### config.mk
export PLATFORM = asap7
export DESIGN_NAME = multicycle_control
export DESIGN_NICKNAME = d
export VERILOG_FILES = /design/src/rtl/multicycle_control.sv
export SDC_FILE = /design/constraint.sdc
export NUM_CORES = 1
export LEC_CHECK = 0
export BUFFER_PORTS_ARGS = -buffer_cell BUFx2_ASAP7_75t_R
export CORE_UTILIZATION = 25
export CORNER = BC
export CTS_CLUSTER_DIAMETER = 25
export DETAILED_ROUTE_END_ITERATION = 16
export SLEW_MARGIN = 0
export SYNTH_ARGS = -nofsm -noshare
export SYNTH_HDL_FRONTEND = slang
export SYNTH_SLANG_ARGS = --single-unit
### constraint.sdc
# times in ps, capacitances in fF
create_clock -name clk -period 380 [get_ports clk]
set_clock_uncertainty 5 [all_clocks]
set_input_delay 57 -clock clk [delete_from_list [all_inputs] [get_ports clk]]
set_output_delay 57 -clock clk [all_outputs]
set_load 2 [all_outputs]
### src/rtl/multicycle_control.sv
// LEGv8 multi-cycle control FSM: req/ack memory handshakes, wait-state timeout, retired counter.
// Optional macro ILLEGAL_TRAP_EN: illegal opcodes lock into TRAP instead of retiring as a NOP.
module multicycle_control #(
  parameter int OPCODE_W = 11,
  parameter int ALU_OP_W = 2,
  parameter int WAIT_MAX = 15,
  parameter int CNT_W    = 32
) (
  input  logic                clk,
  input  logic                reset_n,
  input  logic [OPCODE_W-1:0] opcode,
  input  logic                zero,
  input  logic                imem_ack,
  input  logic                dmem_ack,
  output logic                imem_req,
  output logic                dmem_req,
  output logic                mem_read,
  output logic                mem_write,
  output logic                ir_write,
  output logic                pc_write,
  output logic                pc_src,
  output logic                readreg2_control,
  output logic                alu_src,
  output logic [ALU_OP_W-1:0] alu_op,
  output logic                reg_write,
  output logic                mem_to_reg,
  output logic                retire,
  output logic                mem_timeout,
  output logic                illegal_op,
  output logic [CNT_W-1:0]    retired_cnt
);

  typedef enum logic [2:0] {FETCH, DECODE, EXEC, MEM, WB, TRAP} state_t;

  localparam logic [15:0] WAIT_LAST = 16'(WAIT_MAX - 1);

  state_t              state;
  logic [OPCODE_W-1:0] op_q;
  logic [15:0]         wait_cnt;
  logic [10:0]         op11;
  logic                is_r, is_ld, is_st, is_cbz, is_cbnz, is_b, illegal;
  logic                waiting, timeout_hit, taken;

  // DECODE sees the opcode as it is latched; later states use the latched copy.
  assign op11 = 11'((state == DECODE) ? opcode : op_q);

  assign is_r    = (op11 == 11'b10001011000) || (op11 == 11'b11001011000) ||
                   (op11 == 11'b10001010000) || (op11 == 11'b10101010000);
  assign is_ld   = (op11 == 11'b11111000010);
  assign is_st   = (op11 == 11'b11111000000);
  assign is_cbz  = (op11[10:3] == 8'b10110100);
  assign is_cbnz = (op11[10:3] == 8'b10110101);
  assign is_b    = (op11[10:5] == 6'b000101);
  assign illegal = !(is_r || is_ld || is_st || is_cbz || is_cbnz || is_b);

  assign waiting     = ((state == FETCH) && !imem_ack) || ((state == MEM) && !dmem_ack);
  assign timeout_hit = waiting && (wait_cnt == WAIT_LAST);
  assign taken       = is_b || (is_cbz && zero) || (is_cbnz && !zero);

  always_comb begin
    imem_req         = 1'b0;
    dmem_req         = 1'b0;
    mem_read         = 1'b0;
    mem_write        = 1'b0;
    ir_write         = 1'b0;
    pc_write         = 1'b0;
    pc_src           = 1'b0;
    readreg2_control = 1'b0;
    alu_src          = 1'b0;
    alu_op           = '0;
    reg_write        = 1'b0;
    mem_to_reg       = 1'b0;
    retire           = 1'b0;
    mem_timeout      = 1'b0;
    illegal_op       = 1'b0;
    // Outputs are forced low for as long as reset is held.
    if (reset_n) begin
      case (state)
        FETCH: begin
          imem_req    = 1'b1;
          ir_write    = imem_ack;
          pc_write    = imem_ack;
          mem_timeout = timeout_hit;
        end
        DECODE: begin
          readreg2_control = is_st || is_cbz || is_cbnz;
          illegal_op       = illegal;
`ifndef ILLEGAL_TRAP_EN
          retire           = illegal;
`endif
        end
        EXEC: begin
          if (is_r) begin
            alu_op = ALU_OP_W'(2'b10);
          end else if (is_ld || is_st) begin
            alu_src = 1'b1;
          end else begin
            alu_op           = ALU_OP_W'(2'b01);
            readreg2_control = is_cbz || is_cbnz;
            pc_write         = taken;
            pc_src           = taken;
            retire           = 1'b1;
          end
        end
        MEM: begin
          dmem_req    = 1'b1;
          mem_read    = is_ld;
          mem_write   = is_st;
          mem_timeout = timeout_hit;
          retire      = dmem_ack && is_st;
        end
        WB: begin
          reg_write  = 1'b1;
          mem_to_reg = is_ld;
          retire     = 1'b1;
        end
        TRAP: illegal_op = 1'b1;
        default: ;
      endcase
    end
  end

  always_ff @(posedge clk or negedge reset_n) begin
    if (!reset_n) begin
      state       <= FETCH;
      op_q        <= '0;
      wait_cnt    <= '0;
      retired_cnt <= '0;
    end else begin
      if (retire) retired_cnt <= retired_cnt + CNT_W'(1);
      // Any state change clears the wait counter; only unacked request cycles advance it.
      wait_cnt <= '0;
      case (state)
        FETCH: begin
          if (imem_ack)          state    <= DECODE;
          else if (!timeout_hit) wait_cnt <= wait_cnt + 16'd1;
        end
        DECODE: begin
          op_q <= opcode;
          if (illegal)
`ifdef ILLEGAL_TRAP_EN
            state <= TRAP;
`else
            state <= FETCH;
`endif
          else
            state <= EXEC;
        end
        EXEC: begin
          if (is_ld || is_st) state <= MEM;
          else if (is_r)      state <= WB;
          else                state <= FETCH;
        end
        MEM: begin
          if (dmem_ack)         state    <= is_ld ? WB : FETCH;
          else if (timeout_hit) state    <= FETCH;
          else                  wait_cnt <= wait_cnt + 16'd1;
        end
        WB:      state <= FETCH;
        TRAP:    state <= TRAP;
        default: state <= FETCH;
      endcase
    end
  end

endmodule

==> metrics.md, run 1 <==
| Metric | Value |
|---|---|
| Largest family of logic cells by synthesized area | `simple AND/OR/NAND/NOR gates` |
| Max IR drop VDD | `3.82 mV` |
| First-pass GRT wire length | `1.93 mm` |
| Worst hold slack | `6.43 ps` |
| DR WL M3 | `569 um` |
| Worst reg2reg path startpoint | `state[2]` |
| Reg2reg end | `retired_cnt[23]` |
| Pins Over Slew Limit | `0` |
| Unrepaired setup endpoints after global routing | `no` |
| Critical Path Source | `state[2]` |
| Top cells by count, synth | `DFFASRHQNx1 (62), INVx1 (59), AND3x1 (35)` |
| Syn Inst Count | `401` |
| Max Buffers Root-to-Sink | `2` |
| GP Congestion | `0.524` |
| Top Ports | `64` |
| Final Hold Fails | `0` |
| P&R area growth vs syn | `21.3%` |
| Setup crit end kind | `output pin` |
| WP depth | `8` |
| PD cells | `14,500 nW/um2` |
| Total CTS buffers | `9` |
| TritonRoute pass-1 iters | `4` |
| Vias in the first global route | `3,873` |
| Complex-gate fraction of the synthesized area | `15.3%` |
| Most frequent cell after synthesis | `DFFASRHQNx1` |
| Final setup viols | `0` |
| Worst Tran Pin Value | `91.8 ps` |
| Netlist Area Pre-Place | `55.9 um2` |
| CTS tree | `done` |
| DRT Wirelength | `1.18 mm` |
| Seq/Total Area, Yosys | `42.0%` |
| Post-route setup slack | `15.0 ps` |
| Crit path capture | `retire` |
| Post-route minimum period | `365 ps` |
| WP data required | `318 ps` |
| Vias | `4,049` |
| # rows | `55` |
| Overall Global Routing Usage | `5.20%` |
| Status | `finished, final reports clean` |
| Leak Pwr | `39.8 nW` |
| Fraction of the mapped netlist area in simple logic gates | `25.3%` |
| Synth top area share | `42.0%` |
| Synth warn | `1` |
| Initial core utilization | `25.3%` |
| Adder-cell share of the synthesized area | `0%` |
| Power, Total | `0.983 mW` |
| CP max FO | `8` |
| XOR/XNOR Fraction of Synth Area | `9.85%` |
| Delay-heaviest family, CP | `simple AND/OR/NAND/NOR gates` |
| Setup TNS | `0 ps` |
| Die height | `17.0 um` |
| CP dominant cell by count | `OR5x1` |
| Die area | `288 um2` |
| Final instance area | `67.9 um2` |
| Dpl ws | `46.8 ps` |
| Crit path buf inv count | `2` |
| Cell Chain, Critical Path | `NAND2x2 > OR5x1 > OA21x2 > OR5x1 > AO32x2 > OAI21x1 > INVx1 > BUFx2` |
| Fill count | `1,045` |
| Slowest cell on crit path | `DFFASRHQNx1` |
| Rel. slew slack | `71.3%` |
| Yosys reg bits | `62` |
| Post-DP HPWL | `851 um` |
| Port Buf Inserts | `63` |
| Max Cap Viol | `0` |
| GRT Residual Overflow | `0` |
| CTS root buffer | `BUFx4` |
| CP Launch Type | `flop` |
| Sequential cell area | `23.5 um2` |
| NumNets Final | `545` |
| Number of diodes | `0` |
| Worst Path Class, Setup | `flop to output pin` |
| Worst-path clk slew | `16 ps` |
| WP data arrival | `303 ps` |
| Reg2Reg Depth | `8` |
| Area contributors post-synth | `DFFASRHQNx1 (42%), XNOR2x1 (8.1%), OA21x2 (5.8%), AND3x1 (5.5%), INVx1 (4.6%)` |
| Die Wd | `17.0 um` |
| Top Layer Used | `M5` |
| Fraction of layout cells with a size suffix above 1 | `34.3%` |
| Later-pin clock latency in the skew report | `47 ps` |
| Dpl cell area | `65.4 um2` |
| M4 WL post-DR | `110 um` |
| R2R setup slack | `67 ps` |
| Largest stage delay, worst path | `57 ps` |
| Routed Antenna Nets | `0` |
| DR WL/cell | `1.83 um` |
| Synth Flop Type | `DFFASRHQNx1` |
| Starting DRT DRC Count | `152` |
| Post-CTS Hold Buffers | `0` |
| Largest net degree at the start of global routing | `59` |
| Footprint of the multi-input gates | `28.2 um2` |
| Clk sink count | `62` |
| Largest area contributor in the netlist | `DFFASRHQNx1` |
| FFs w/ async S/R, synth | `100%` |
| Unique cell type count in the Yosys netlist | `32` |
| CTS H-tree depth | `3` |
| Fmax | `2740 MHz` |
| Core area | `221 um2` |
| DRC violations left | `0` |
| Average cell area after synthesis | `0.140 um2` |
| Hold Path Class | `input pin to async pin` |
| Tcrit/Tclk final | `96.1%` |
| Wl on M2 | `469 um` |
| Vias per cell | `6.29` |
-- per-layer routing --
metal,global-route usage (%),vias up
M7,0,-
M6,0,0
M5,1.18,0
M4,2.61,38
M3,9.92,193
M2,11.8,2294
M1,-,1524
-- through the flow --
stage,instances,util (%)
detailed placement,623,29.5
global placement,623,29.5
global route,644,30.7
CTS,640,30.5
floorplan,462,-
finish,644,30.7
-- cells by family (layout without fill, tap and decap cells) --
kind of cell              after synthesis  count (layout)
AOI/OAI and AO/OA                      78              78
DFF                                    62              62
other                                   1              62
buffers and inverters                  77             149
xor gates and xnor gates               32              32
and+or+nand+nor                       151             151
-- timing repair --
action / 4_1_cts / 5_1_grt
setup endpoints to repair: 1 / 1
pin swaps: 0 / 1
setup buffers: 1 / 4
resized for setup: 0 / 1
-- cell type report --
type                       count  share of cell area [%]
clock buffer                  15                    2.86
clock inverter                 1                   0.129
inverter                      60                    3.93
multi-input combinational    261                    41.6
sequential                    62                    34.6
tap                          110                    4.73
tie                           62                    4.00
timing repair buffer          73                    8.14
-- state kept, by name, summed over array words and instances, names as in the netlist --
name         cells
op_q            11
retired_cnt     32
state            3
wait_cnt        16
-- cell usage in the layout (no fill, tap or decap), drive strengths merged --
master and count:
NOR3 1, INV 61, AOI21 2, OA211 21
OAI21 12, OR4 11, OR2 10, AO21 8
XNOR2 28, AND5 3, OA21 32, AO32 1
AND2 19, NOR2 11, AO221 1, AND4 13
BUF 88, DFFASRHQN 62, OR3 23, XOR2 4
OR5 7, NAND2 18, AO211 1, TIEHI 62
AND3 35
-- report_power, final --
group	switching, mW	leakage, nW	internal (mW)	total [mW]
clock	0.0934	1.67	0.129	0.223
sequential	0.0404	7.24	0.259	0.300
combinational	0.252	30.9	0.209	0.461
-- how the worst min path moves through the flow --
| stage | endpoint | slack (ps) | cells after the start |
|---|---|---|---|
| after floorplan | retired_cnt[24] | 33 | 1 |
| after global placement | retired_cnt[27] | 34 | 1 |
| after detailed placement | retired_cnt[28] | 34 | 1 |
| after CTS | retired_cnt[12] | 6 | 1 |
| after global routing | retired_cnt[12] | 4 | 1 |
| final | retired_cnt[12] | 6 | 1 |
-- worst register-to-register path: stages (launching register included) --
cell,delay [ps]
DFFASRHQNx1,57
NAND2x2,19
OR5x1,42
OA21x2,17
OR5x1,43
AO32x2,31
BUFx3,33
OA211x2,42
XNOR2x1,9
(Power assumes the default switching activity.)
==> run 2, diff against run 1 <==
CORE_ASPECT_RATIO = 1.25   (was default)
==> metrics.md, run 2 (synthesis gave the netlist of run 1 again) <==
| Metric | Value |
|---|---|
| PD cells | `13,900 nW/um2 (-3.8%)` |
| TritonRoute pass-1 iters | `4 (unchanged)` |
| GRT Residual Overflow | `0 (unchanged)` |
| Largest regs | `retired_cnt x32, wait_cnt x16, op_q x11` |
| CTS H-tree depth | `3 (unchanged)` |
| Fmax | `2720 MHz (-0.85%)` |
| Port Buf Inserts | `63 (unchanged)` |
| Tcrit/Tclk final | `96.9% (+0.82 points)` |
| M4 WL post-DR | `97 um (-12%)` |
| Most flops, register | `retired_cnt` |
| Worst-path clk slew | `17 ps (about the same)` |
| Vias | `4,079 (+0.74%)` |
| Vias per cell | `6.21 (-1.3%)` |
| NumNets Final | `546 (+0.18%)` |
| Max Buffers Root-to-Sink | `2 (unchanged)` |
| CTS tree | `done` |
| Post-route minimum period | `368 ps (+3.12 ps)` |
| Setup crit end kind | `output pin` |
| Post-DP HPWL | `864 um (+1.6%)` |
| Status | `finished, final reports clean` |
| Post-CTS Hold Buffers | `0 (unchanged)` |
| Starting DRT DRC Count | `145 (-4.6%)` |
| Post-route setup slack | `11.8 ps (-3.12 ps)` |
| P&R area growth vs syn | `21.2%` |
| DR WL/cell | `1.79 um (-2.4%)` |
| DRT Wirelength | `1.18 mm (-0.42%)` |
| Max IR drop VDD | `2.81 mV (-26%)` |
| Top Ports | `64 (unchanged)` |
| Number of diodes | `0 (unchanged)` |
| Total CTS buffers | `9 (unchanged)` |
| Worst Path Class, Setup | `flop to output pin` |
| CP Launch Type | `flop` |
| DR WL M3 | `596 um (+4.7%)` |
| Die Wd | `15.4 um (-9.3%)` |
| Initial core utilization | `25.5% (+0.19 points)` |
| Hold Path Class | `input pin to async pin` |
| Rel. slew slack | `70.2% (-1.1 points)` |
| Final Hold Fails | `0 (unchanged)` |
| Largest net degree at the start of global routing | `41 (-31%)` |
| Worst Tran Pin Value | `95.3 ps (+3.43 ps)` |
| Final setup viols | `0 (unchanged)` |
| GP Congestion | `0.562 (+7.2%)` |
| WP data arrival | `306 ps (+3 ps)` |
| CP max FO | `19 (+11)` |
| Pins Over Slew Limit | `0 (unchanged)` |
| Overall Global Routing Usage | `5.09% (-0.11 points)` |
| Clk sink count | `62 (unchanged)` |
| Fill count | `1,045 (unchanged)` |
| First-pass GRT wire length | `1.87 mm (-2.9%)` |
| Core area | `220 um2 (-0.74%)` |
| Setup TNS | `0 ps (unchanged)` |
| # rows | `61 (+11%)` |
| Most frequent cells in the layout | `BUFx2 (64), DFFASRHQNx1 (62), TIEHIx1 (62), INVx1 (58), AND3x1 (35)` |
| Fraction of layout cells with a size suffix above 1 | `34.4% (+0.12 points)` |
| Die height | `18.7 um (+10%)` |
| Most common cell after layout, fill and taps aside | `BUFx2` |
| Dpl ws | `47.4 ps (+0.559 ps)` |
| Die area | `288 um2 (+0.12%)` |
| DRC violations left | `0 (unchanged)` |
| Vias in the first global route | `3,808 (-1.7%)` |
| Worst hold slack | `13.9 ps (+7.51 ps)` |
| Later-pin clock latency in the skew report | `47 ps (about the same)` |
| Max FFs per register | `32 (unchanged)` |
| Leak Pwr | `39.3 nW (-1.4%)` |
| Routed Antenna Nets | `0 (unchanged)` |
| Wl on M2 | `447 um (-4.7%)` |
| WP data required | `318 ps (about the same)` |
| Max Cap Viol | `0 (unchanged)` |
| Unrepaired setup endpoints after global routing | `no` |
| CTS root buffer | `BUFx4` |
## run 2: cell type report
class	instances	area (um2)	share of cell area, %
clock buffer	11	1.17	1.72
clock inverter	5	0.408	0.602
inverter	60	2.67	3.94
multi-input combinational	261	28.2	41.6
sequential	62	23.5	34.7
tap	122	3.56	5.25
tie	62	2.71	4.00
timing repair buffer	74	5.55	8.19
## run 2: path summary, 6_finish.rpt
check | cells past startpoint | from | to | slack (ps)
max in group asynchronous | 2 | reset_n | retired_cnt[17] | 275
setup / recovery | 8 | state[0] | retire | 12
setup reg to reg | 8 | state[0] | retired_cnt[17] | 66
hold / removal | 1 | reset_n | op_q[10] | 14
hold reg to reg | 1 | retired_cnt[23] | retired_cnt[23] | 34
min in group clk | 2 | opcode[0] | op_q[0] | 20
## run 2: power breakdown
part | switching, mW | internal (mW) | total [mW] | leakage, nW
Combinational | 0.252 | 0.214 | 0.466 | 30.8
Sequential | 0.0406 | 0.259 | 0.300 | 7.24
Clock | 0.0994 | 0.0790 | 0.178 | 1.17
## run 2: critical path, stage by stage, from the launching register on
cell	delay (ps)
DFFASRHQNx1	48
BUFx3	27
OR5x1	41
OA21x2	17
OR5x1	43
AO32x2	31
OAI21x1	21
INVx1	9
BUFx2	16
## run 2: per-stage QoR
step	cells	util, %	power (mW)	cell area, um2
finish	657	30.9	0.945	67.8
global route	657	30.9	0.982	67.8
CTS	653	30.7	0.941	67.4
detailed placement	635	29.9	0.756	65.7
global placement	635	29.9	0.752	65.7
floorplan	462	-	0.715	58.6
## run 2: timing repair
item,in CTS,in global routing
setup endpoints to repair,1,1
gates resized for setup,0,1
setup buffers,2,4
pin swaps,0,1
## run 2: metal layers
layer,up-vias,share of wire (%),track usage (%)
M7,-,0,0
M6,0,0,0
M5,0,2.8,1.60
M4,36,8.3,1.88
M3,202,51,10.2
M2,2318,38,11.2
M1,1523,-,-
==> run 3, diff against run 2 <==
REMOVE_ABC_BUFFERS = 1   (was default)
==> metrics.md, run 3 (synthesis gave the netlist of run 1 again) <==
| Metric | Value |
|---|---|
| # rows | `61 (unchanged)` |
| Core area | `220 um2 (unchanged)` |
| Fmax | `2730 MHz (+0.59%)` |
| Max IR drop VDD | `2.96 mV (+5.4%)` |
| Initial core utilization | `25.5% (unchanged)` |
| Max Buffers Root-to-Sink | `2 (unchanged)` |
| DRC violations left | `0 (unchanged)` |
| Flop pwr share | `30.8% (-0.9 points)` |
| Most frequent cells in the layout | `BUFx2 (64), DFFASRHQNx1 (62), TIEHIx1 (62), INVx1 (58), AND3x1 (35)` |
| WP data required | `318 ps (about the same)` |
| CP Launch Type | `flop` |
| Clock power frac | `20.7% (+1.8 points)` |
| Pins Over Slew Limit | `0 (unchanged)` |
| Rel. slew slack | `66.6% (-3.6 points)` |
| Worst Tran Pin Value | `107 ps (+11.5 ps)` |
| Worst-path clk slew | `16 ps (about the same)` |
| Post-DP HPWL | `876 um (+1.3%)` |
| P&R area growth vs syn | `21.8%` |
| CP dominant cell by count | `OR5x1` |
| Reg2reg end | `retired_cnt[30]` |
| Later-pin clock latency in the skew report | `47 ps (about the same)` |
| NumNets Final | `547 (+0.18%)` |
| CTS H-tree depth | `3 (unchanged)` |
| Total CTS buffers | `9 (unchanged)` |
| Port Buf Inserts | `63 (unchanged)` |
| CTS root buffer | `BUFx4` |
| DR WL/cell | `1.79 um (about the same)` |
| Comb power frac | `48.5% (-0.9 points)` |
| Overall Global Routing Usage | `5.04% (-0.053 points)` |
| Setup crit end kind | `output pin` |
| M4 WL post-DR | `104 um (+7.2%)` |
| Clk sink count | `62 (unchanged)` |
| Number of diodes | `0 (unchanged)` |
| Die Wd | `15.4 um (unchanged)` |
| Reg2Reg Depth | `8 (unchanged)` |
| Unrepaired setup endpoints after global routing | `no` |
| GRT Residual Overflow | `0 (unchanged)` |
| Hold Path Class | `input pin to async pin` |
| Wl on M2 | `449 um (+0.45%)` |
| Delay-heaviest family, CP | `simple AND/OR/NAND/NOR gates` |
| Final setup viols | `0 (unchanged)` |
| Status | `finished, final reports clean` |
| Sequential cell area | `23.5 um2 (unchanged)` |
| Worst Path Class, Setup | `flop to output pin` |
| Net Sw Power | `0.390 mW (-0.56%)` |
| Worst hold slack | `15.0 ps (+1.05 ps)` |
| Cell Chain, Critical Path | `BUFx3 > OR5x1 > OA21x2 > OR5x1 > AO32x2 > OAI21x1 > INVx1 > BUFx2` |
| Worst reg2reg path startpoint | `state[0]` |
| GP Congestion | `0.534 (-5.1%)` |
| Final Hold Fails | `0 (unchanged)` |
| Setup TNS | `0 ps (unchanged)` |
| Starting DRT DRC Count | `129 (-11%)` |
| Routed Antenna Nets | `0 (unchanged)` |
| Leak Pwr | `39.8 nW (+1.4%)` |
| Largest regs | `retired_cnt x32, wait_cnt x16, op_q x11` |
| Vias per cell | `6.22 (+0.12%)` |
| Largest net degree at the start of global routing | `40 (-2.4%)` |
| Crit path buf inv count | `3 (unchanged)` |
| R2R setup slack | `66 ps (about the same)` |
| Max Cap Viol | `0 (unchanged)` |
| Footprint of the multi-input gates | `28.2 um2 (unchanged)` |
| Most common cell after layout, fill and taps aside | `BUFx2` |
| DRT Wirelength | `1.18 mm (about the same)` |
| Slowest cell on crit path | `DFFASRHQNx1` |
| Post-route minimum period | `366 ps (-2.14 ps)` |
| Fill count | `1,033 (-1.1%)` |
| Max FFs per register | `32 (unchanged)` |
| First-pass GRT wire length | `1.87 mm (-0.21%)` |
| CP max FO | `19 (unchanged)` |
| Largest stage delay, worst path | `46 ps (about the same)` |
| Internal | `0.574 mW (+4.0%)` |
| Fraction of power spent switching nets | `40.5% (-1.1 points)` |
| DR WL M3 | `592 um (-0.67%)` |
| TritonRoute pass-1 iters | `2 (-2)` |
| Die height | `18.7 um (unchanged)` |
| Tcrit/Tclk final | `96.3% (-0.56 points)` |
| Vias in the first global route | `3,846 (+1.0%)` |
| Most flops, register | `retired_cnt` |
| CTS tree | `done` |
| Fraction of layout cells with a size suffix above 1 | `34.5% (+0.12 points)` |
| Die area | `288 um2 (unchanged)` |
| WP data arrival | `304 ps (-2 ps)` |
| Top Ports | `64 (unchanged)` |
| Post-CTS Hold Buffers | `0 (unchanged)` |
| PD cells | `14,100 nW/um2 (+1.5%)` |
| Power, Total | `0.964 mW (+2.1%)` |
| Vias | `4,090 (+0.27%)` |
==> run 3: changes by cell type in the layout (fill, tap and decap cells not counted), sizes merged <==
cell	change
BUF	+2
INV	-1
==> run 3: through the flow <==
step	instance area [um2]	setup WS (ps)	utilization, %	cells
after floorplan	57.1	8.71	-	445
after global placement	65.8	47.3	29.9	636
after detailed placement	65.8	44.6	29.9	636
after CTS	67.8	3.66	30.9	655
after global routing	68.2	2.53	31.0	658
final	68.2	14.0	31.0	658
==> run 3: cell type report <==
class / count / area share, %
multi-input cells: 261 / 41.4
repair buffers: 75 / 8.36
well taps: 122 / 5.22
tie cells: 62 / 3.98
clock buffers: 12 / 2.14
inverters: 60 / 3.91
clock inverters: 4 / 0.492
flip-flops and latches: 62 / 34.5
==> run 3: worst max-delay path by stage <==
stage          endpoint  depth (start not counted)  slack [ps]     start
3_3_place_gp     retire                          8          47  state[1]
4_1_cts          retire                          8           4  state[2]
6_report         retire                          8          14  state[0]
5_1_grt          retire                          9           3  state[1]
3_5_place_dp     retire                          8          45  state[1]
2_1_floorplan    retire                          7           9  state[0]
==> run 3: power groups by stage <==
stage | clock network, mW | registers (mW) | logic (mW)
after floorplan | 0 | 0.310 | 0.356
final | 0.200 | 0.297 | 0.468
after global placement | 0 | 0.306 | 0.446
after detailed placement | 0 | 0.307 | 0.447
after global routing | 0.211 | 0.300 | 0.489
after CTS | 0.203 | 0.297 | 0.463
==> run 3: routing by layer <==
metal	vias to the layer above	track usage, %	share of wire [%]
M7	-	0	0
M6	0	0	0
M5	0	1.53	2.4
M4	37	1.78	8.8
M3	230	10.2	50
M2	2296	11.1	38
M1	1527	-	-
==> run 3: worst register-to-register path: stages (launching register included) <==
cell         delay [ps]
DFFASRHQNx1          46
BUFx3                26
OR5x1                46
OA21x2               17
OR5x1                44
AO32x2               32
BUFx3                33
OA211x2              41
XNOR2x1              10
==> run 3: what timing repair did <==
action / 4_1_cts / 5_1_grt
setup buffers: 3 / 3
gates resized for setup: 0 / 1
setup endpoints to repair: 1 / 1
pin swaps: 0 / 0
